Note: the PDK is modified. The flow below ran on ASAP7 with modified .lib files, in which the cells' delays, pin capacitances and power were randomly rescaled. The results are therefore not those of the original ASAP7. The other PDK files (.lef, .gds, wire RC) are unchanged.

--- src/rtl/simmem_wresp_delay_tracker.sv ---
// simmem_wresp_delay_tracker
// Delays write responses of the simulated memory controller by a DRAM-like
// latency. Each accepted write address gets a slot with a down-counter loaded
// from a single-bank open-row cost model; once the counter reaches zero and no
// older request with the same ID is still pending, the ID is offered to the
// write-response bank on the release port.
//
// Request layout: waddr_i = {id, addr}, id in the upper IDWidth bits.
//
// Build option: define SIMMEM_ROW_MODEL_EN to enable the row-buffer cost
// model (hit 10 / closed 55 / miss 105). Without it every request costs
// RowHitCost and no open-row state is kept.

module simmem_wresp_delay_tracker #(
   parameter int NumSlots          = 8,
   parameter int CounterWidth      = 8,
   parameter int IDWidth           = 4,
   parameter int AxAddrWidth       = 16,
   parameter int RowBufferLenWidth = 8,
   localparam int ReqWidth         = IDWidth + AxAddrWidth,
   localparam int OccWidth         = $clog2(NumSlots) + 1
) (
   input  logic                clk_i,
   input  logic                rst_ni,
   input  logic                waddr_valid_i,
   output logic                waddr_ready_o,
   input  logic [ReqWidth-1:0] waddr_i,
   output logic                release_valid_o,
   output logic [IDWidth-1:0]  release_id_o,
   input  logic                release_ready_i,
   output logic [OccWidth-1:0] occupancy_o
);

   localparam int RowHitCost     = 10;
   localparam int PrechargeCost  = 50;
   localparam int ActivationCost = 45;
   localparam int IdxWidth       = $clog2(NumSlots);
   localparam int RowWidth       = AxAddrWidth - RowBufferLenWidth;

   logic [IDWidth-1:0]      req_id;
   logic [AxAddrWidth-1:0]  req_addr;
   logic [CounterWidth-1:0] req_cost;

   logic [NumSlots-1:0]     valid_q, valid_d;
   logic [IDWidth-1:0]      id_q    [NumSlots];
   logic [IDWidth-1:0]      id_d    [NumSlots];
   logic [CounterWidth-1:0] cnt_q   [NumSlots];
   logic [CounterWidth-1:0] cnt_d   [NumSlots];
   // older_q[j][k] set means slot j was already pending when slot k arrived
   logic [NumSlots-1:0]     older_q [NumSlots];
   logic [NumSlots-1:0]     older_d [NumSlots];

   logic [NumSlots-1:0]     elig;
   logic                    rel_any;
   logic [IdxWidth-1:0]     rel_idx;
   logic [IdxWidth-1:0]     alloc_idx;
   logic                    accept;
   logic                    release_fire;
   logic [OccWidth-1:0]     occ;

   assign req_id   = waddr_i[ReqWidth-1 -: IDWidth];
   assign req_addr = waddr_i[AxAddrWidth-1:0];

`ifdef SIMMEM_ROW_MODEL_EN
   logic [RowWidth-1:0] req_row;
   logic [RowWidth-1:0] open_row_q;
   logic                row_open_q;
   logic                unused_addr_bits;

   assign req_row          = req_addr[AxAddrWidth-1:RowBufferLenWidth];
   assign unused_addr_bits = ^req_addr[RowBufferLenWidth-1:0];

   // Cost of the incoming request against the single open row.
   always_comb begin
      if (!row_open_q) begin
         req_cost = CounterWidth'(ActivationCost + RowHitCost);
      end else if (req_row == open_row_q) begin
         req_cost = CounterWidth'(RowHitCost);
      end else begin
         req_cost = CounterWidth'(PrechargeCost + ActivationCost + RowHitCost);
      end
   end

   // Every accepted access leaves its row open.
   always_ff @(posedge clk_i or negedge rst_ni) begin
      if (!rst_ni) begin
         row_open_q <= 1'b0;
         open_row_q <= '0;
      end else if (accept) begin
         row_open_q <= 1'b1;
         open_row_q <= req_row;
      end
   end
`else
   logic unused_addr_bits;

   assign unused_addr_bits = ^req_addr;
   assign req_cost         = CounterWidth'(RowHitCost);
`endif

   // Full only when every slot is valid; a same-cycle release does not help.
   assign waddr_ready_o = ~&valid_q;
   assign accept        = waddr_valid_i && waddr_ready_o;
   assign release_fire  = rel_any && release_ready_i;

   // Lowest-index free slot for allocation.
   always_comb begin
      alloc_idx = '0;
      for (int i = NumSlots - 1; i >= 0; i--) begin
         if (!valid_q[i]) alloc_idx = IdxWidth'(i);
      end
   end

   // A slot is eligible once its counter is spent and no older same-ID slot remains.
   always_comb begin
      for (int k = 0; k < NumSlots; k++) begin
         elig[k] = valid_q[k] && (cnt_q[k] == '0);
         for (int j = 0; j < NumSlots; j++) begin
            if (valid_q[j] && older_q[j][k] && (id_q[j] == id_q[k])) elig[k] = 1'b0;
         end
      end
   end

   // Lowest-index eligible slot drives the release port.
   always_comb begin
      rel_idx = '0;
      for (int i = NumSlots - 1; i >= 0; i--) begin
         if (elig[i]) rel_idx = IdxWidth'(i);
      end
   end

   assign rel_any         = |elig;
   assign release_valid_o = rel_any;
   assign release_id_o    = rel_any ? id_q[rel_idx] : '0;

   // Occupancy is the population count of valid slots.
   always_comb begin
      occ = '0;
      for (int i = 0; i < NumSlots; i++) begin
         occ = occ + OccWidth'(valid_q[i]);
      end
   end

   assign occupancy_o = occ;

   // Next-state: count down, then apply accept, then release (release last so
   // an aging bit set against the departing slot is wiped in the same cycle).
   always_comb begin
      valid_d = valid_q;
      older_d = older_q;
      for (int k = 0; k < NumSlots; k++) begin
         id_d[k]  = id_q[k];
         cnt_d[k] = (valid_q[k] && (cnt_q[k] != '0)) ? cnt_q[k] - CounterWidth'(1) : cnt_q[k];
      end
      if (accept) begin
         valid_d[alloc_idx] = 1'b1;
         id_d[alloc_idx]    = req_id;
         cnt_d[alloc_idx]   = req_cost - CounterWidth'(1);
         for (int j = 0; j < NumSlots; j++) begin
            older_d[j][alloc_idx] = valid_q[j];
         end
         older_d[alloc_idx] = '0;
      end
      if (release_fire) begin
         valid_d[rel_idx] = 1'b0;
         older_d[rel_idx] = '0;
         for (int j = 0; j < NumSlots; j++) begin
            older_d[j][rel_idx] = 1'b0;
         end
      end
   end

   // Slot state registers.
   always_ff @(posedge clk_i or negedge rst_ni) begin
      if (!rst_ni) begin
         valid_q <= '0;
         for (int i = 0; i < NumSlots; i++) begin
            id_q[i]    <= '0;
            cnt_q[i]   <= '0;
            older_q[i] <= '0;
         end
      end else begin
         valid_q <= valid_d;
         for (int i = 0; i < NumSlots; i++) begin
            id_q[i]    <= id_d[i];
            cnt_q[i]   <= cnt_d[i];
            older_q[i] <= older_d[i];
         end
      end
   end

endmodule

--- config.mk ---
export PLATFORM = asap7
export DESIGN_NAME = simmem_wresp_delay_tracker
export DESIGN_NICKNAME = d
export VERILOG_FILES = /design/src/rtl/simmem_wresp_delay_tracker.sv
export SDC_FILE = /design/constraint.sdc
export NUM_CORES = 1
export LEC_CHECK = 0
export BUFFER_PORTS_ARGS = -buffer_cell BUFx2_ASAP7_75t_R
export CAP_MARGIN = 20
export CORE_MARGIN = 2
export CORE_UTILIZATION = 30
export CORNER = TC
export CTS_BUF_LIST = BUFx4_ASAP7_75t_R BUFx8_ASAP7_75t_R
export DETAILED_ROUTE_END_ITERATION = 10
export SETUP_SLACK_MARGIN = 20.0
export SYNTH_ARGS = -nofsm -noshare
export SYNTH_HDL_FRONTEND = slang
export SYNTH_SLANG_ARGS = --single-unit
export TC_NLDM_LIB_FILES = /design/modified/asap7sc7p5t_AO_RVT_TT_nldm_211120.lib /design/modified/asap7sc7p5t_INVBUF_RVT_TT_nldm_220122.lib /design/modified/asap7sc7p5t_OA_RVT_TT_nldm_211120.lib /design/modified/asap7sc7p5t_SIMPLE_RVT_TT_nldm_211120.lib /design/modified/asap7sc7p5t_SEQ_RVT_TT_nldm_220123.lib
export TNS_END_PERCENT = 10
--- constraint.sdc ---
# times in ps, capacitances in fF
create_clock -name clk_i -period 1640 [get_ports clk_i]
set_input_delay 164 -clock clk_i [delete_from_list [all_inputs] [get_ports clk_i]]
set_output_delay 164 -clock clk_i [all_outputs]
set_load 5 [all_outputs]
--- asap7_excerpts/config.mk ---
# Excerpt of asap7/config.mk
# The design's config.mk overrides what is set with ?=.
export DONT_USE_CELLS          = *x1p*_ASAP7* *xp*_ASAP7*
export DONT_USE_CELLS          += SDF* ICG*
export MIN_ROUTING_LAYER       ?= M2
export MIN_CLK_ROUTING_LAYER   ?= M4
export MAX_ROUTING_LAYER       ?= M7
--- asap7_excerpts/tech.lef ---
# Excerpt of asap7/lef/asap7_tech_1x_201209.lef
LAYER M2
  TYPE ROUTING ;
  DIRECTION HORIZONTAL ;
  WIDTH 0.018 ;
  PITCH 0.045 0.036 ;
END M2
LAYER M3
  TYPE ROUTING ;
  DIRECTION VERTICAL ;
  PITCH 0.036 ;
  WIDTH 0.018 ;
END M3
LAYER M4
  TYPE ROUTING ;
  DIRECTION HORIZONTAL ;
  PITCH 0.048 ;
  WIDTH 0.024 ;
END M4
LAYER M5
  TYPE ROUTING ;
  DIRECTION VERTICAL ;
  PITCH 0.048 ;
  WIDTH 0.024 ;
END M5
LAYER M6
  TYPE ROUTING ;
  DIRECTION HORIZONTAL ;
  PITCH 0.064 ;
  WIDTH 0.032 ;
END M6
LAYER M7
  TYPE ROUTING ;
  DIRECTION VERTICAL ;
  PITCH 0.064 ;
  WIDTH 0.032 ;
  TYPE ROUTING ;
  DIRECTION VERTICAL ;
END M7
# Excerpt of asap7/lef/asap7sc7p5t_28_R_1x_220121a.lef
SITE asap7sc7p5t
  CLASS CORE ;
  SIZE 0.054 BY 0.270 ;
END asap7sc7p5t
--- asap7_excerpts/setRC.tcl ---
# Excerpt of asap7/setRC.tcl
# Resistance in kohm and capacitance in fF, per um of wire. Final timing uses extracted values instead.
set_layer_rc -layer M2 -resistance 4.62311E-02 -capacitance 1.84542E-01
set_layer_rc -layer M3 -resistance 3.63251E-02 -capacitance 1.53955E-01
set_layer_rc -layer M4 -resistance 2.03083E-02 -capacitance 1.89434E-01
set_layer_rc -layer M5 -resistance 1.93005E-02 -capacitance 1.71593E-01
set_layer_rc -layer M6 -resistance 1.18619E-02 -capacitance 1.76146E-01
set_layer_rc -layer M7 -resistance 1.25311E-02 -capacitance 1.47030E-01
set_wire_rc -signal -resistance 3.23151E-02 -capacitance 1.73323E-01
set_wire_rc -clock -resistance 5.13971E-02 -capacitance 1.44549E-01
--- asap7_excerpts/modified/cells.lib ---
/* modified .lib (not the original values) */
/* Excerpt of the modified library that the flow read. Cells: for some kinds of gate, the type with
   the most total area after synthesis of run 1. It also covers part of the worst setup path after
   layout of run 1. Some of that path's arcs have their delay table, with only the index points near
   the path's slews and loads. Where several tables fit an arc's edges, the slowest sets its delay;
   tables that set no delay on this path are left out. The other tables are samples, cut to their
   first index points. All files have the units and conditions of the first. Everything else is left
   out. */
/* /design/modified/asap7sc7p5t_AO_RVT_TT_nldm_211120.lib (modified) */
library (asap7sc7p5t_AO_RVT_TT_nldm_211120) {
  delay_model : table_lookup;
  capacitive_load_unit (1,ff);
  leakage_power_unit : "1pW";
  time_unit : "1ps";
  voltage_unit : "1V";
  nom_voltage : 0.7;
  lu_table_template (delay_template_7x7_x1) {
    variable_1 : input_net_transition;
    variable_2 : total_output_net_capacitance;
  }
  cell (AO21x1_ASAP7_75t_R) {
    area : 0.08748;
    leakage_power () {
      value : 74.0131;
    }
    pin (Y) {
      direction : output;
      function : "(A1 * A2) + (B)";
      timing () {
        related_pin : "A1";
        timing_sense : positive_unate;
        timing_type : combinational;
        cell_rise (delay_template_7x7_x1) {
          index_1 ("5, 10, 20");
          index_2 ("0.72, 1.44");
          values ( \
            "16.6602, 19.9302", \
            "17.7672, 21.0356", \
            "19.8007, 23.0725" \
          );
        }
      }
    }
    pin (A1) {
      direction : input;
      capacitance : 0.422579;
    }
    pin (A2) {
      direction : input;
      capacitance : 0.433215;
    }
    pin (B) {
      direction : input;
      capacitance : 0.43376;
    }
  }
}
/* /design/modified/asap7sc7p5t_INVBUF_RVT_TT_nldm_220122.lib (modified) */
library (asap7sc7p5t_INVBUF_RVT_TT_nldm_211120) {
  lu_table_template (delay_template_7x7_x1) {
    variable_1 : input_net_transition;
    variable_2 : total_output_net_capacitance;
  }
  power_lut_template (power_template_7x7_x1) {
    variable_1 : input_transition_time;
    variable_2 : total_output_net_capacitance;
  }
  cell (BUFx2_ASAP7_75t_R) {
    area : 0.0729;
    leakage_power () {
      value : 117.326;
    }
    pin (Y) {
      direction : output;
      function : "A";
      timing () {
        related_pin : "A";
        timing_sense : positive_unate;
        timing_type : combinational;
        cell_fall (delay_template_7x7_x1) {
          index_1 ("10, 20");
          index_2 ("2.88, 5.76");
          values ( \
            "26.2439, 32.1916", \
            "30.3056, 36.1775" \
          );
        }
      }
      internal_power () {
        related_pin : "A";
        rise_power (power_template_7x7_x1) {
          index_1 ("5, 10, 20");
          index_2 ("1.44, 2.88");
          values ( \
            "0.208552, 0.218525", \
            "0.204178, 0.213323", \
            "0.195073, 0.200911" \
          );
        }
      }
    }
    pin (A) {
      direction : input;
      capacitance : 0.427423;
    }
  }
  cell (INVx1_ASAP7_75t_R) {
    area : 0.04374;
    leakage_power () {
      value : 22.5099;
    }
    pin (Y) {
      direction : output;
      function : "!A";
      timing () {
        related_pin : "A";
        timing_sense : negative_unate;
        timing_type : combinational;
        cell_fall (delay_template_7x7_x1) {
          index_1 ("80, 160, 320");
          index_2 ("0.72, 1.44");
          values ( \
            "27.0777, 36.9999", \
            "35.1289, 48.7327", \
            "44.6275, 63.1783" \
          );
        }
      }
    }
    pin (A) {
      direction : input;
      capacitance : 0.551736;
    }
  }
}
/* /design/modified/asap7sc7p5t_OA_RVT_TT_nldm_211120.lib (modified) */
library (asap7sc7p5t_OA_RVT_TT_nldm_211120) {
  lu_table_template (delay_template_7x7_x1) {
    variable_1 : input_net_transition;
    variable_2 : total_output_net_capacitance;
  }
  cell (OA21x2_ASAP7_75t_R) {
    area : 0.10206;
    leakage_power () {
      value : 106.693;
    }
    pin (Y) {
      direction : output;
      function : "(A1 * B) + (A2 * B)";
      timing () {
        related_pin : "A1";
        timing_sense : positive_unate;
        timing_type : combinational;
        cell_rise (delay_template_7x7_x1) {
          index_1 ("5, 10");
          index_2 ("1.44, 2.88, 5.76");
          values ( \
            "19.3521, 22.7357, 28.6084", \
            "20.7475, 24.1287, 29.9942" \
          );
        }
      }
    }
    pin (A1) {
      direction : input;
      capacitance : 0.504762;
    }
    pin (A2) {
      direction : input;
      capacitance : 0.532251;
    }
    pin (B) {
      direction : input;
      capacitance : 0.521115;
    }
  }
}
/* /design/modified/asap7sc7p5t_SIMPLE_RVT_TT_nldm_211120.lib (modified) */
library (asap7sc7p5t_SIMPLE_RVT_TT_nldm_211120) {
  lu_table_template (delay_template_7x7_x1) {
    variable_1 : input_net_transition;
    variable_2 : total_output_net_capacitance;
  }
  power_lut_template (power_template_7x7_x1) {
    variable_1 : input_transition_time;
    variable_2 : total_output_net_capacitance;
  }
  cell (AND4x1_ASAP7_75t_R) {
    area : 0.10206;
    leakage_power () {
      value : 78.3086;
    }
    pin (Y) {
      direction : output;
      function : "(A * B * C * D)";
      timing () {
        related_pin : "A";
        timing_sense : positive_unate;
        timing_type : combinational;
        cell_rise (delay_template_7x7_x1) {
          index_1 ("5, 10, 20");
          index_2 ("0.72, 1.44");
          values ( \
            "46.2283, 53.4691", \
            "48.2097, 55.5125", \
            "52.7966, 60.0297" \
          );
        }
      }
    }
    pin (A) {
      direction : input;
      capacitance : 0.529212;
    }
    pin (B) {
      direction : input;
      capacitance : 0.491744;
    }
    pin (C) {
      direction : input;
      capacitance : 0.488881;
    }
    pin (D) {
      direction : input;
      capacitance : 0.505323;
    }
  }
  cell (FAx1_ASAP7_75t_R) {
    area : 0.20412;
    leakage_power () {
      value : 120.948;
    }
    pin (CON) {
      direction : output;
      function : "(!A * !B) + (!A * !CI) + (!B * !CI)";
      timing () {
        related_pin : "CI";
        timing_sense : negative_unate;
        timing_type : combinational;
        when : "(A * !B)";
        cell_fall (delay_template_7x7_x1) {
          index_1 ("80, 160");
          index_2 ("0.72, 1.44");
          values ( \
            "52.6789, 63.9349", \
            "68.1796, 83.6109" \
          );
        }
      }
    }
    pin (SN) {
      direction : output;
      function : "(A * B * !CI) + (A * !B * CI) + (!A * B * CI) + (!A * !B * !CI)";
    }
    pin (A) {
      direction : input;
      capacitance : 1.53465;
    }
    pin (B) {
      direction : input;
      capacitance : 1.67724;
    }
    pin (CI) {
      direction : input;
      capacitance : 1.25535;
    }
  }
  cell (NAND2x1_ASAP7_75t_R) {
    area : 0.08748;
    leakage_power () {
      value : 83.0243;
    }
    pin (Y) {
      direction : output;
      function : "(!A) + (!B)";
      timing () {
        related_pin : "A";
        timing_sense : negative_unate;
        timing_type : combinational;
        cell_rise (delay_template_7x7_x1) {
          index_1 ("5, 10, 20");
          index_2 ("0.72, 1.44");
          values ( \
            "10.1696, 13.0745", \
            "11.8506, 14.8509", \
            "15.4357, 18.3794" \
          );
        }
      }
    }
    pin (A) {
      direction : input;
      capacitance : 0.910968;
    }
    pin (B) {
      direction : input;
      capacitance : 0.911105;
    }
  }
  cell (NOR2x1_ASAP7_75t_R) {
    area : 0.08748;
    leakage_power () {
      value : 47.5964;
    }
    pin (Y) {
      direction : output;
      function : "(!A * !B)";
      timing () {
        related_pin : "A";
        timing_sense : negative_unate;
        timing_type : combinational;
        cell_rise (delay_template_7x7_x1) {
          index_1 ("5, 10");
          index_2 ("0.72, 1.44");
          values ( \
            "13.2945, 17.3134", \
            "15.4483, 19.4989" \
          );
        }
      }
    }
    pin (A) {
      direction : input;
      capacitance : 0.811102;
    }
    pin (B) {
      direction : input;
      capacitance : 0.823916;
    }
  }
  cell (OR2x2_ASAP7_75t_R) {
    area : 0.08748;
    pin (Y) {
      direction : output;
      function : "(A) + (B)";
      timing () {
        related_pin : "A";
        timing_sense : positive_unate;
        timing_type : combinational;
        cell_fall (delay_template_7x7_x1) {
          index_1 ("80, 160");
          index_2 ("1.44, 2.88");
          values ( \
            "51.5077, 56.3738", \
            "63.9045, 69.139" \
          );
        }
      }
    }
    pin (A) {
      direction : input;
      capacitance : 0.50165;
    }
    pin (B) {
      direction : input;
      capacitance : 0.515556;
    }
  }
  cell (OR5x1_ASAP7_75t_R) {
    area : 0.11664;
    leakage_power () {
      value : 38.4111;
    }
    pin (Y) {
      direction : output;
      function : "(A) + (B) + (C) + (D) + (E)";
    }
    pin (A) {
      direction : input;
      capacitance : 0.511494;
    }
    pin (B) {
      direction : input;
      capacitance : 0.46497;
    }
    pin (C) {
      direction : input;
      capacitance : 0.463326;
    }
    pin (D) {
      direction : input;
      capacitance : 0.46395;
    }
    pin (E) {
      direction : input;
      capacitance : 0.500885;
    }
  }
  cell (TIEHIx1_ASAP7_75t_R) {
    area : 0.04374;
    leakage_power () {
      value : 0.771613;
    }
    pin (H) {
      direction : output;
      function : "1";
    }
  }
  cell (XNOR2x2_ASAP7_75t_R) {
    area : 0.16038;
    pin (Y) {
      direction : output;
      function : "(A * B) + (!A * !B)";
      timing () {
        related_pin : "A";
        timing_sense : negative_unate;
        timing_type : combinational;
        when : "!B";
        cell_fall (delay_template_7x7_x1) {
          index_1 ("80, 160, 320");
          index_2 ("1.44, 2.88, 5.76");
          values ( \
            "88.0136, 94.3976, 104.878", \
            "104.186, 110.589, 121.017", \
            "126.189, 132.628, 143.144" \
          );
        }
      }
    }
    pin (A) {
      direction : input;
      capacitance : 0.690585;
    }
    pin (B) {
      direction : input;
      capacitance : 0.667647;
    }
  }
  cell (XOR2x2_ASAP7_75t_R) {
    area : 0.16038;
    leakage_power () {
      value : 205.794;
    }
    pin (Y) {
      direction : output;
      function : "(A * !B) + (!A * B)";
      internal_power () {
        related_pin : "B";
        when : "!A";
        rise_power (power_template_7x7_x1) {
          index_1 ("5, 10, 20");
          index_2 ("1.44, 2.88, 5.76");
          values ( \
            "0.314914, 0.324762, 0.337352", \
            "0.310457, 0.320849, 0.333614", \
            "0.306024, 0.315278, 0.32269" \
          );
        }
      }
    }
    pin (A) {
      direction : input;
      capacitance : 0.653794;
    }
    pin (B) {
      direction : input;
      capacitance : 0.690142;
    }
  }
}
/* /design/modified/asap7sc7p5t_SEQ_RVT_TT_nldm_220123.lib (modified) */
library (asap7sc7p5t_SEQ_RVT_TT_nldm_220123) {
  lu_table_template (delay_template_7x7) {
    variable_1 : input_net_transition;
    variable_2 : total_output_net_capacitance;
  }
  power_lut_template (passive_power_template_7x1) {
    variable_1 : input_transition_time;
  }
  cell (DFFASRHQNx1_ASAP7_75t_R) {
    area : 0.37908;
    leakage_power () {
      value : 248.157;
    }
    pin (QN) {
      direction : output;
      function : "IQN";
      timing () {
        related_pin : "CLK";
        timing_sense : non_unate;
        timing_type : rising_edge;
        cell_rise (delay_template_7x7) {
          index_1 ("10, 20");
          index_2 ("11.52, 23.04");
          values ( \
            "107.219, 154.142", \
            "110.666, 157.43" \
          );
        }
      }
    }
    pin (CLK) {
      direction : input;
      capacitance : 0.361061;
      internal_power () {
        when : "(!D * !RESETN * !SETN * !QN)";
        rise_power (passive_power_template_7x1) {
          index_1 ("5, 10, 20");
          values ( \
            "0.419212, 0.41465, 0.406988" \
          );
        }
      }
    }
    pin (D) {
      direction : input;
      capacitance : 0.43811;
    }
    pin (RESETN) {
      direction : input;
      capacitance : 0.577036;
    }
    pin (SETN) {
      direction : input;
      capacitance : 0.841971;
    }
    ff (IQN,IQNN) {
      clear : "!SETN";
      clocked_on : "CLK";
      next_state : "!D";
      preset : "!RESETN";
    }
  }
}
Results with the modified .lib:
# Use of the excerpt's cells after synthesis of run 1
[synth_cells_by_type]
columns = ["lib_cell", "n", "area_um2"]
rows = [
  ["DFFASRHQNx1", 168, 63.685],
  ["XOR2x2", 121, 19.406],
  ["BUFx2", 107, 7.800],
  ["NOR2x1", 78, 6.823],
  ["OR5x1", 51, 5.949],
  ["AO21x1", 62, 5.424],
  ["OR2x2", 62, 5.424],
  ["OA21x2", 47, 4.797],
  ["NAND2x1", 49, 4.287],
  ["AND4x1", 39, 3.980],
  ["XNOR2x2", 19, 3.047],
  ["INVx1", 39, 1.706],
  ["FAx1", 4, 0.816],
  ["TIEHIx1", 1, 0.044],
  ["other types (31)", 237, 28.037],
  ["all cells", 1084, 161.226],
]

# Slew, load and delay along the final worst setup path of run 1
# Extracted parasitics: loads include the wires, and delays are computed at the effective capacitance, not at the whole load.
[layout_launch]
path_type = "register to output"
launch_clk_at_ps = 71.2
[layout_arcs]
columns = ["lib_cell", "pins", "edge_in_out", "input_wire_delay_ps", "input_transition_ps", "fanout", "load_fF", "arc_delay_ps"]
rows = [
  ["DFFASRHQNx1", "CLK -> QN", "rise -> rise", 0.0, 16.7, 19, 18.43, 136.2],
  ["FAx1", "A -> CON", "rise -> fall", 1.5, 182.2, 2, 1.79, 81.1],
  ["FAx1", "CON -> SN", "fall -> rise", 0.0, 97.6, 1, 1.39, 63.7],
  ["FAx1", "CI -> CON", "rise -> fall", 0.1, 121.3, 2, 1.30, 71.6],
  ["FAx1", "CON -> SN", "fall -> rise", 0.0, 95.2, 1, 0.76, 51.0],
  ["INVx1", "A -> Y", "rise -> fall", 0.1, 90.6, 1, 1.30, 36.5],
  ["FAx1", "CI -> CON", "fall -> rise", 0.1, 42.5, 1, 1.73, 63.6],
  ["FAx1", "CON -> SN", "rise -> fall", 0.0, 114.3, 2, 1.30, 54.5],
  ["OR2x2", "A -> Y", "fall -> fall", 0.1, 92.7, 1, 1.59, 54.0],
  ["FAx1", "A -> CON", "fall -> rise", 0.0, 19.2, 1, 0.76, 39.7],
  ["XNOR2x2", "A -> Y", "rise -> fall", 0.0, 85.7, 1, 0.50, 85.0],
  ["BUFx2", "A -> Y", "fall -> fall", 0.0, 17.7, 1, 5.34, 33.9],
]
[layout_capture]
arrival_ps = 844.7
t_required_ps = 1476.0
path_slack_ps = 631.3

Results with the modified .lib:
==> impl_metrics.env, run 1 <==
export IMPL_netlist_cell_type_count=45
export IMPL_status="complete, but fails checks"
export IMPL_hp_class="register to register"
export IMPL_fin_skew_ps=6.18
export IMPL_cp_start_kind="register"
export IMPL_areaGrowthSynthToFinish_pct=5.27
export IMPL_fin_nets=1198
export IMPL_ff2ff_path_depth=9
export IMPL_wl_per_cell_um=2.91
export IMPL_setup_viol_count_final=0
export IMPL_viasPerCell=7.96
export IMPL_clock_fmax_mhz=991
export IMPL_synth_cells=1084
export IMPL_tritoncts="done"
export IMPL_cts_hold_buf=0
export IMPL_final_core_util_pct=32.0
export IMPL_clkTransAtPathRegs_ps=19
export IMPL_power_density_mw_per_mm2=6670
export IMPL_tightest_slew_ps=329
export IMPL_num_rows=85
export IMPL_drtIter0Drc=241
export IMPL_synth_top_cell_by_area="DFFASRHQNx1"
export IMPL_p_leak_nw=83.7
export IMPL_cts_resized=0
export IMPL_syn_area_um2=161
export IMPL_postCtsSetupRepairBufs=0
export IMPL_globalRouteTotalUtil_pct=6.39
export IMPL_r2r_slack_ps=930
export IMPL_worst_hold_slack_ps=53.2
export IMPL_post_route_min_period_ps=1009
export IMPL_drv_slew=67
export IMPL_max_slew_margin_pct=-2.78
export IMPL_worstPathMaxFanout=19
export IMPL_yosysMostFrequentCell="DFFASRHQNx1"
export IMPL_drive_gt1_share_pct=34.7
export IMPL_synthTopCellsByArea="DFFASRHQNx1 (40%), XOR2x2 (12%), BUFx2 (4.8%)"
export IMPL_wl_mm=3.93
export IMPL_clock_latency_ps=74
export IMPL_synth_avg_cell_area_um2=0.149
export IMPL_place_gp_congestion=0.590
export IMPL_vias=10800
export IMPL_worstPathRequired_ps=1476
export IMPL_crit_arrival_ps=845
export IMPL_ys_warn_count=1
export IMPL_port_buffers=17
export IMPL_yosysTopAreaCellShare_pct=39.5
export IMPL_worstSetupPathType="register to output port"
export IMPL_drv_cap=0
export IMPL_clk_path_buf_depth=2
export IMPL_die_w_um=27.2
export IMPL_dieHeight_um=27.2
export IMPL_crit_path_end_kind="output port"
export IMPL_setup_tns_final_ps=0
export IMPL_overflow=0
export IMPL_grt_pass1_vias=9377
export IMPL_hold_path_end="cnt_q[47]"
export IMPL_synth_ff_type="DFFASRHQNx1"
export IMPL_cts_sinks=168
export IMPL_dp_slack_ps=707
export IMPL_start_util_pct=30.4
export IMPL_synthTopCellsByCount="DFFASRHQNx1 (168), XOR2x2 (121), BUFx2 (107), NOR2x1 (78)"
export IMPL_cts_buffers=17
export IMPL_fin_crit_sh_pct=61.5
export IMPL_async_flop_share_pct=100
export IMPL_fin_ws_ps=631
export IMPL_core_area_um2=530
export IMPL_reg2reg_from="valid_q[7]"
export IMPL_design_die_area_um2=739
export IMPL_r2r_end="older_q[9]"
export IMPL_ys_seq_area_share_pct=39.5
export IMPL_cts_htree_levels=4
export IMPL_failed_checks="max-slew violations"
export IMPL_grt_max_degree=133
export IMPL_ant_nets=0
export IMPL_yosys_register_bits=168
export IMPL_fill_cells=2409
export IMPL_ir_drop_mv=1.28
export IMPL_firstDrtPassIters=4
export IMPL_antennaDiodeCount=0
export IMPL_dp_hpwl_mm=2.71
export IMPL_whs_path_depth=1
export IMPL_grt_pass1_wl_mm=5.74
export IMPL_num_io_pins=34
export IMPL_hold_start="cnt_q[47]"
export IMPL_cts_root_buf="BUFx8"
export IMPL_finalHoldViolations=0
export IMPL_route_detailed_drc=0
export IMPL_rsz0062_at_grt="no"
-- cell families after synthesis --
family                   synth area share (%)
flip-flops                               39.5
AO/OA/AOI/OAI                            12.6
buffers and inverters                    7.11
AND/OR/NAND/NOR                          26.3
XOR/XNOR                                 13.9
adder cells (fa/ha/maj)                 0.506
other                                  0.0271
-- placed cells by master (no fill, tap or decap), types with 39 or more instances in the layout --
cell | Yosys | routed
AND4x1 | 39 | 39
XOR2x2 | 121 | 121
OR2x2 | 62 | 62
TIEHIx1 | 1 | 168
AND2x2 | 45 | 45
INVx1 | 39 | 39
DFFASRHQNx1 | 168 | 168
NOR2x1 | 78 | 78
NAND2x1 | 49 | 49
OA21x2 | 47 | 47
OR5x1 | 51 | 51
AO21x1 | 62 | 62
-- metal layers --
metal	global-route usage [%]	vias up	wire, um
M6	0	0	0
M7	0	-	0
M3	12.9	679	1940
M1	-	3723	-
M4	1.74	81	326
M5	1.87	0	131
M2	14.6	6278	1530
-- report_power, final --
| group | switching (W) | internal (W) | leakage (nW) |
|---|---|---|---|
| registers | 0.0000864 | 0.000313 | 24.7 |
| logic | 0.000198 | 0.000443 | 54.6 |
| clock network | 0.0000387 | 0.0000529 | 4.49 |
| total | 0.000323 | 0.000809 | 83.7 |
-- worst max-delay path by stage --
stage                          start             end  slack, ps  cells after the start
after floorplan           valid_q[1]  occupancy_o[1]        801                      6
after global placement    valid_q[0]  occupancy_o[2]        704                      8
after detailed placement  valid_q[0]  occupancy_o[2]        707                      8
after CTS                 valid_q[0]  occupancy_o[2]        621                      8
after global routing      valid_q[0]  occupancy_o[2]        587                      8
final                     valid_q[0]  occupancy_o[2]        631                      8
-- sequential cells by signal, summed over array words and instances, names as in the netlist --
signal   cells
cnt_q       64
older_q     64
id_q        32
valid_q      8
-- through the flow --
step / cell area (um2) / cells / power [W]
after detailed placement: 165 / 1321 / 0.00104
after floorplan: 169 / 1251 / 0.00101
after global placement: 165 / 1321 / 0.00103
after CTS: 170 / 1352 / 0.00113
after global routing: 170 / 1352 / 0.00116
final: 170 / 1352 / 0.00113
-- cell type report --
class                           instances  area [um2]  area share, %
Tap cell                              170        4.96           2.92
Timing Repair Buffer                   21        1.68          0.988
Clock buffer                           21        3.53           2.08
Tie cell                              168        7.35           4.33
Clock inverter                         10       0.787          0.464
Sequential cell                       168        63.7           37.5
Multi-Input combinational cell        755        86.0           50.7
Inverter                               39        1.71           1.01
-- worst max-delay path, stage by stage (launching register included) --
cell and delay, ps:
DFFASRHQNx1 136, FAx1 145, FAx1 123, INVx1 37, FAx1 118, OR2x2 54, FAx1 40, XNOR2x2 85
BUFx2 34
Note: power is estimated with default switching activity, not from simulation.
==> run 2, diff against run 1 <==
- ABC_AREA: default -> 1
- clock period: 1640 -> 922 ps (I/O delays scaled with it)
Results with the modified .lib:
==> impl_metrics.env, run 2 <==
export IMPL_final_core_util_pct=31.4
export IMPL_dieHeight_um=30.3
export IMPL_clkTransAtPathRegs_ps=19
export IMPL_clk_path_buf_depth=2
export IMPL_cts_htree_levels=4
export IMPL_fin_skew_ps=4.75
export IMPL_ir_drop_mv=3.67
export IMPL_ys_seq_area_share_pct=30.8
export IMPL_grtUsagem2_pct=16.1
export IMPL_vias=14500
export IMPL_postCtsSetupRepairBufs=0
export IMPL_grtUsagem4_pct=2.41
export IMPL_wl_per_cell_um=2.69
export IMPL_synth_xor_area_share_pct=0.310
export IMPL_yosysTopAreaCellShare_pct=30.8
export IMPL_synthTopCellsByCount="NAND2x1 (456), NOR2x1 (210), DFFASRHQNx1 (168), INVx1 (105)"
export IMPL_dp_cells=1919
export IMPL_ant_nets=0
export IMPL_grt_pass1_wl_mm=7.64
export IMPL_power_density_mw_per_mm2=10300
export IMPL_viasPerCell=7.43
export IMPL_drv_slew=0
export IMPL_overflow=0
export IMPL_syn_area_um2=207
export IMPL_max_slew_margin_pct=21.9
export IMPL_synth_cells=1605
export IMPL_dp_hpwl_mm=3.90
export IMPL_netlist_cell_type_count=44
export IMPL_ys_warn_count=1
export IMPL_worst_hold_slack_ps=52.1
export IMPL_synth_simple_gate_area_share_pct=37.8
export IMPL_synthTopCellsByArea="DFFASRHQNx1 (31%), NAND2x1 (19%), NOR2x1 (8.9%)"
export IMPL_synth_comb_area_leader="simple AND/OR/NAND/NOR gates"
export IMPL_num_rows=96
export IMPL_port_buffers=17
export IMPL_firstDrtPassIters=4
export IMPL_worstPathRequired_ps=830
export IMPL_critical_path_max_stage_delay_ps=123
export IMPL_grt_pass1_vias=12500
export IMPL_synth_ff_type="DFFASRHQNx1"
export IMPL_grt_busiest_layer="M2"
export IMPL_yosys_register_bits=168
export IMPL_path_common_cell="FAx1"
export IMPL_switching_share_pct=41.8
export IMPL_core_area_um2=679
export IMPL_place_gp_congestion=0.627
export IMPL_finalHoldViolations=0
export IMPL_worstPathMaxFanout=13
export IMPL_crit_path_end_kind="output port"
export IMPL_synth_fa_ha_area_share_pct=0.395
export IMPL_route_detailed_drc=0
export IMPL_cts_buffers=17
export IMPL_top_regs="cnt_q: 64 flops, older_q: 64 flops, id_q: 32 flops"
export IMPL_post_route_min_period_ps=865
export IMPL_critPathSlowestCell="FAx1"
export IMPL_antennaDiodeCount=0
export IMPL_pwr_share_clk_pct=7.7
export IMPL_cts_resized=0
export IMPL_design_die_area_um2=916
export IMPL_p_int_w=0.00128
export IMPL_p_switching_w=0.000921
export IMPL_async_flop_share_pct=100
export IMPL_final_cells=1949
export IMPL_crit_arrival_ps=772
export IMPL_grt_util_m3_pct=13.2
export IMPL_die_w_um=30.3
export IMPL_yosysMostFrequentCell="NAND2x1"
export IMPL_mostFrequentLayoutCells="NAND2x1 (456), NOR2x1 (210), DFFASRHQNx1 (168), TIEHIx1 (168), INVx1 (105)"
export IMPL_globalRouteTotalUtil_pct=6.73
export IMPL_cp_cell_sequence="INVx2 > FAx1 > INVx1 > FAx1 > OR2x2 > FAx1 > XNOR2x2 > BUFx2"
export IMPL_power_frac_seq_pct=33.2
export IMPL_worstSetupPathType="register to output port"
export IMPL_clock_fmax_mhz=1160
export IMPL_setup_viol_count_final=0
export IMPL_drv_cap=0
export IMPL_cts_sinks=168
export IMPL_grt_max_degree=96
export IMPL_comb_power_share_pct=59.1
export IMPL_wl_mm=5.24
export IMPL_tightest_slew_ps=250
export IMPL_tritoncts="done"
export IMPL_cts_hold_buf=0
export IMPL_num_io_pins=34
export IMPL_synth_top_cell_by_area="DFFASRHQNx1"
export IMPL_fin_crit_sh_pct=93.8
export IMPL_synth_avg_cell_area_um2=0.129
export IMPL_areaGrowthSynthToFinish_pct=3.11
export IMPL_cts_root_buf="BUFx8"
export IMPL_hp_class="input pin to register"
export IMPL_drive_gt1_share_pct=13.5
export IMPL_p_leak_nw=103
export IMPL_fin_nets=1725
export IMPL_clock_latency_ps=75
export IMPL_rsz0062_at_grt="no"
export IMPL_placed_area_um2=209
export IMPL_final_common_cell="NAND2x1"
export IMPL_synth_compound_area_share_pct=19.1
export IMPL_setup_tns_final_ps=0
export IMPL_cp_start_kind="register"
export IMPL_final_cell_area_um2=213
export IMPL_start_util_pct=30.5
export IMPL_status="complete, no violations"
export IMPL_drtIter0Drc=316
==> run 2: worst paths after layout <==
| check | startpoint | endpoint | slack, ps | cells past startpoint |
|---|---|---|---|---|
| min in group asynchronous | rst_ni | cnt_q[19] | 59 | 1 |
| worst max-delay path | valid_q[6] | occupancy_o[2] | 57 | 8 |
| max in group asynchronous | rst_ni | id_q[20] | 658 | 2 |
| worst max register to register | valid_q[3] | cnt_q[15] | 232 | 9 |
| worst min register to register | cnt_q[52] | cnt_q[52] | 58 | 1 |
| worst min-delay path | waddr_i[16] | id_q[16] | 52 | 2 |
==> run 2: cell families (layout without fill, tap and decap cells) <==
family | after synthesis | in the layout
adders and majority gates | 4 | 4
xor gates and xnor gates | 4 | 4
buffers and inverters | 274 | 210
DFF | 168 | 168
AOI/OAI and AO/OA | 324 | 324
other | 1 | 168
and+or+nand+nor | 830 | 830
==> run 2: through the flow <==
step,setup WS [ps],total power (W)
floorplan,161,0.00198
detailed placement,145,0.00203
CTS,58.1,0.00220
finish,57.5,0.00220
global placement,142,0.00202
global route,27.4,0.00227
==> run 2: final cells by class <==
| type | count | area [um2] |
|---|---|---|
| clock buffer | 22 | 3.78 |
| clock inverter | 8 | 0.700 |
| fill | 3222 | 465 |
| inverter | 154 | 9.49 |
| multi-input combinational | 1162 | 119 |
| sequential | 168 | 63.7 |
| tap | 241 | 7.03 |
| tie | 168 | 7.35 |
| timing repair buffer | 26 | 2.06 |
==> run 2: metal layers <==
metal  vias up  share of wire [%]  routed length (um)
M7           -                  0                   0
M5           2                1.6                  83
M4          70                 11                 563
M6           0              0.019                   1
M2        8398                 39                2060
M1        5139                  -                   -
M3         868                 48                2530
==> run 2: power groups by stage <==
stage	clock network [W]	registers, W	logic (W)
CTS	0.000172	0.000731	0.00130
global placement	0	0.000737	0.00128
global route	0.000179	0.000740	0.00135
floorplan	0	0.000627	0.00136
finish	0.000170	0.000733	0.00130
detailed placement	0	0.000739	0.00129
==> run 2: critical path, delay by kind of cell, from the launching register on <==
kind,cells,cell delay [ps]
AND/OR/NAND/NOR,1,52
XOR/XNOR,1,85
flip-flops,1,112
adder cells (fa/ha/maj),3,280
buffers and inverters,3,163
==> run 3, diff against run 2 <==
- CORE_MARGIN: 2 -> 1
- CORE_UTILIZATION: 30 -> 55
- PLACE_DENSITY: default -> 0.76
Results with the modified .lib:
==> impl_metrics.env, run 3 (synthesized netlist as in run 2, its figures left out) <==
export IMPL_core_area_um2=371
export IMPL_clkTransAtPathRegs_ps=20
export IMPL_path_common_cell="FAx1"
export IMPL_post_route_min_period_ps=855
export IMPL_dieHeight_um=21.4
export IMPL_wl_per_cell_um=2.55
export IMPL_num_rows=71
export IMPL_drive_gt1_share_pct=13.6
export IMPL_drtIter0Drc=405
export IMPL_worstSetupPathType="register to output port"
export IMPL_setup_viol_count_final=0
export IMPL_status="complete, no violations"
export IMPL_die_w_um=21.4
export IMPL_grt_max_degree=130
export IMPL_multiInputGateArea_um2=119
export IMPL_fin_crit_sh_pct=92.7
export IMPL_setup_tns_final_ps=0
export IMPL_firstDrtPassIters=6
export IMPL_cts_resized=0
export IMPL_num_io_pins=34
export IMPL_tightest_slew_ps=291
export IMPL_tritoncts="done"
export IMPL_dp_slack_ps=165
export IMPL_mostFrequentLayoutCells="NAND2x1 (456), NOR2x1 (210), DFFASRHQNx1 (168), TIEHIx1 (168), INVx1 (105)"
export IMPL_fill_cells=1936
export IMPL_hp_class="input pin to asynchronous set/reset pin"
export IMPL_antennaDiodeCount=0
export IMPL_power_w=0.00218
export IMPL_ant_nets=0
export IMPL_cts_sinks=168
export IMPL_critPathBufInv=3
export IMPL_p_leak_nw=102
export IMPL_cts_hold_buf=0
export IMPL_dp_hpwl_mm=3.56
export IMPL_cts_buffers=17
export IMPL_globalRouteTotalUtil_pct=12.6
export IMPL_clk_path_buf_depth=2
export IMPL_cts_htree_levels=4
export IMPL_placed_area_um2=206
export IMPL_postCtsSetupRepairBufs=0
export IMPL_crit_family="adder cells"
export IMPL_grt_pass1_vias=12700
export IMPL_drv_slew=0
export IMPL_layout_area_seq_um2=63.7
export IMPL_cp_start_kind="register"
export IMPL_areaGrowthSynthToFinish_pct=1.70
export IMPL_cts_root_buf="BUFx4"
export IMPL_fin_ws_ps=67.5
export IMPL_critical_path_max_stage_delay_ps=120
export IMPL_finalHoldViolations=0
export IMPL_drv_cap=0
export IMPL_ir_drop_mv=3.35
export IMPL_place_gp_congestion=0.679
export IMPL_overflow=0
export IMPL_critPathSlowestCell="FAx1"
export IMPL_max_slew_margin_pct=9.13
export IMPL_route_detailed_drc=0
export IMPL_clock_latency_ps=93
export IMPL_worst_hold_slack_ps=14.5
export IMPL_port_buffers=17
export IMPL_power_density_mw_per_mm2=10300
export IMPL_grt_pass1_wl_mm=7.13
export IMPL_fin_nets=1726
export IMPL_crit_arrival_ps=762
export IMPL_design_die_area_um2=458
export IMPL_final_cell_area_um2=210
export IMPL_worstPathMaxFanout=13
export IMPL_viasPerCell=7.73
export IMPL_fin_skew_ps=8.56
export IMPL_worstPathRequired_ps=830
export IMPL_rsz0062_at_grt="no"
export IMPL_final_common_cell="NAND2x1"
export IMPL_wl_mm=4.72
export IMPL_crit_path_end_kind="output port"
export IMPL_start_util_pct=55.8
export IMPL_vias=14300
export IMPL_clock_fmax_mhz=1170
export IMPL_top_regs="cnt_q: 64 flops, older_q: 64 flops, id_q: 32 flops"
export IMPL_cp_cell_sequence="INVx2 > FAx1 > INVx1 > FAx1 > OR2x2 > FAx1 > XNOR2x2 > BUFx2"
run 3: area by class of cell:
class                      instances  share of cell area [%]
tap                              142                    1.97
inverter                         154                    4.51
tie                              168                    3.49
clock buffer                      19                    1.54
multi-input combinational       1162                    56.7
clock inverter                    13                   0.492
sequential                       168                    30.3
timing repair buffer              27                    1.05
run 3: stage by stage:
step,instances,util [%]
final,1853,56.8
after floorplan,1772,-
after global routing,1853,56.8
after detailed placement,1821,55.6
after CTS,1853,56.8
after global placement,1821,55.6
run 3: worst paths after layout:
kind	from	end	slack [ps]	cells after the start
max in group asynchronous	rst_ni	id_q[3]	740	2
worst min-delay path	rst_ni	cnt_q[45]	15	1
worst max-delay path	valid_q[6]	occupancy_o[2]	67	8
worst max register to register	valid_q[3]	cnt_q[15]	238	9
min in group clk_i	waddr_i[17]	id_q[5]	32	2
worst min register to register	cnt_q[52]	cnt_q[52]	57	1
run 3: per-layer routing:
layer  global-route usage (%)  wire length, um  up-vias
M1                          -                -     5143
M6                     0.0137                2        2
M7                      0.123                5        -
M5                       1.61               73        4
M3                       26.0             2370     1064
M2                       30.5             1630     8028
M4                       2.87              633       86
run 3: where the power goes:
group	leakage (nW)	switching (W)	internal (W)
clock network	4.30	0.0000702	0.0000895
logic	73.5	0.000657	0.000630
registers	24.5	0.000179	0.000551
run 3: worst reg2reg max path: cells and delay by family, from the launching register on:
kind | cells | stage delay, ps
AOI/OAI and AO/OA | 1 | 46
buffers and inverters | 3 | 275
DFF | 1 | 67
and+or+nand+nor | 5 | 276
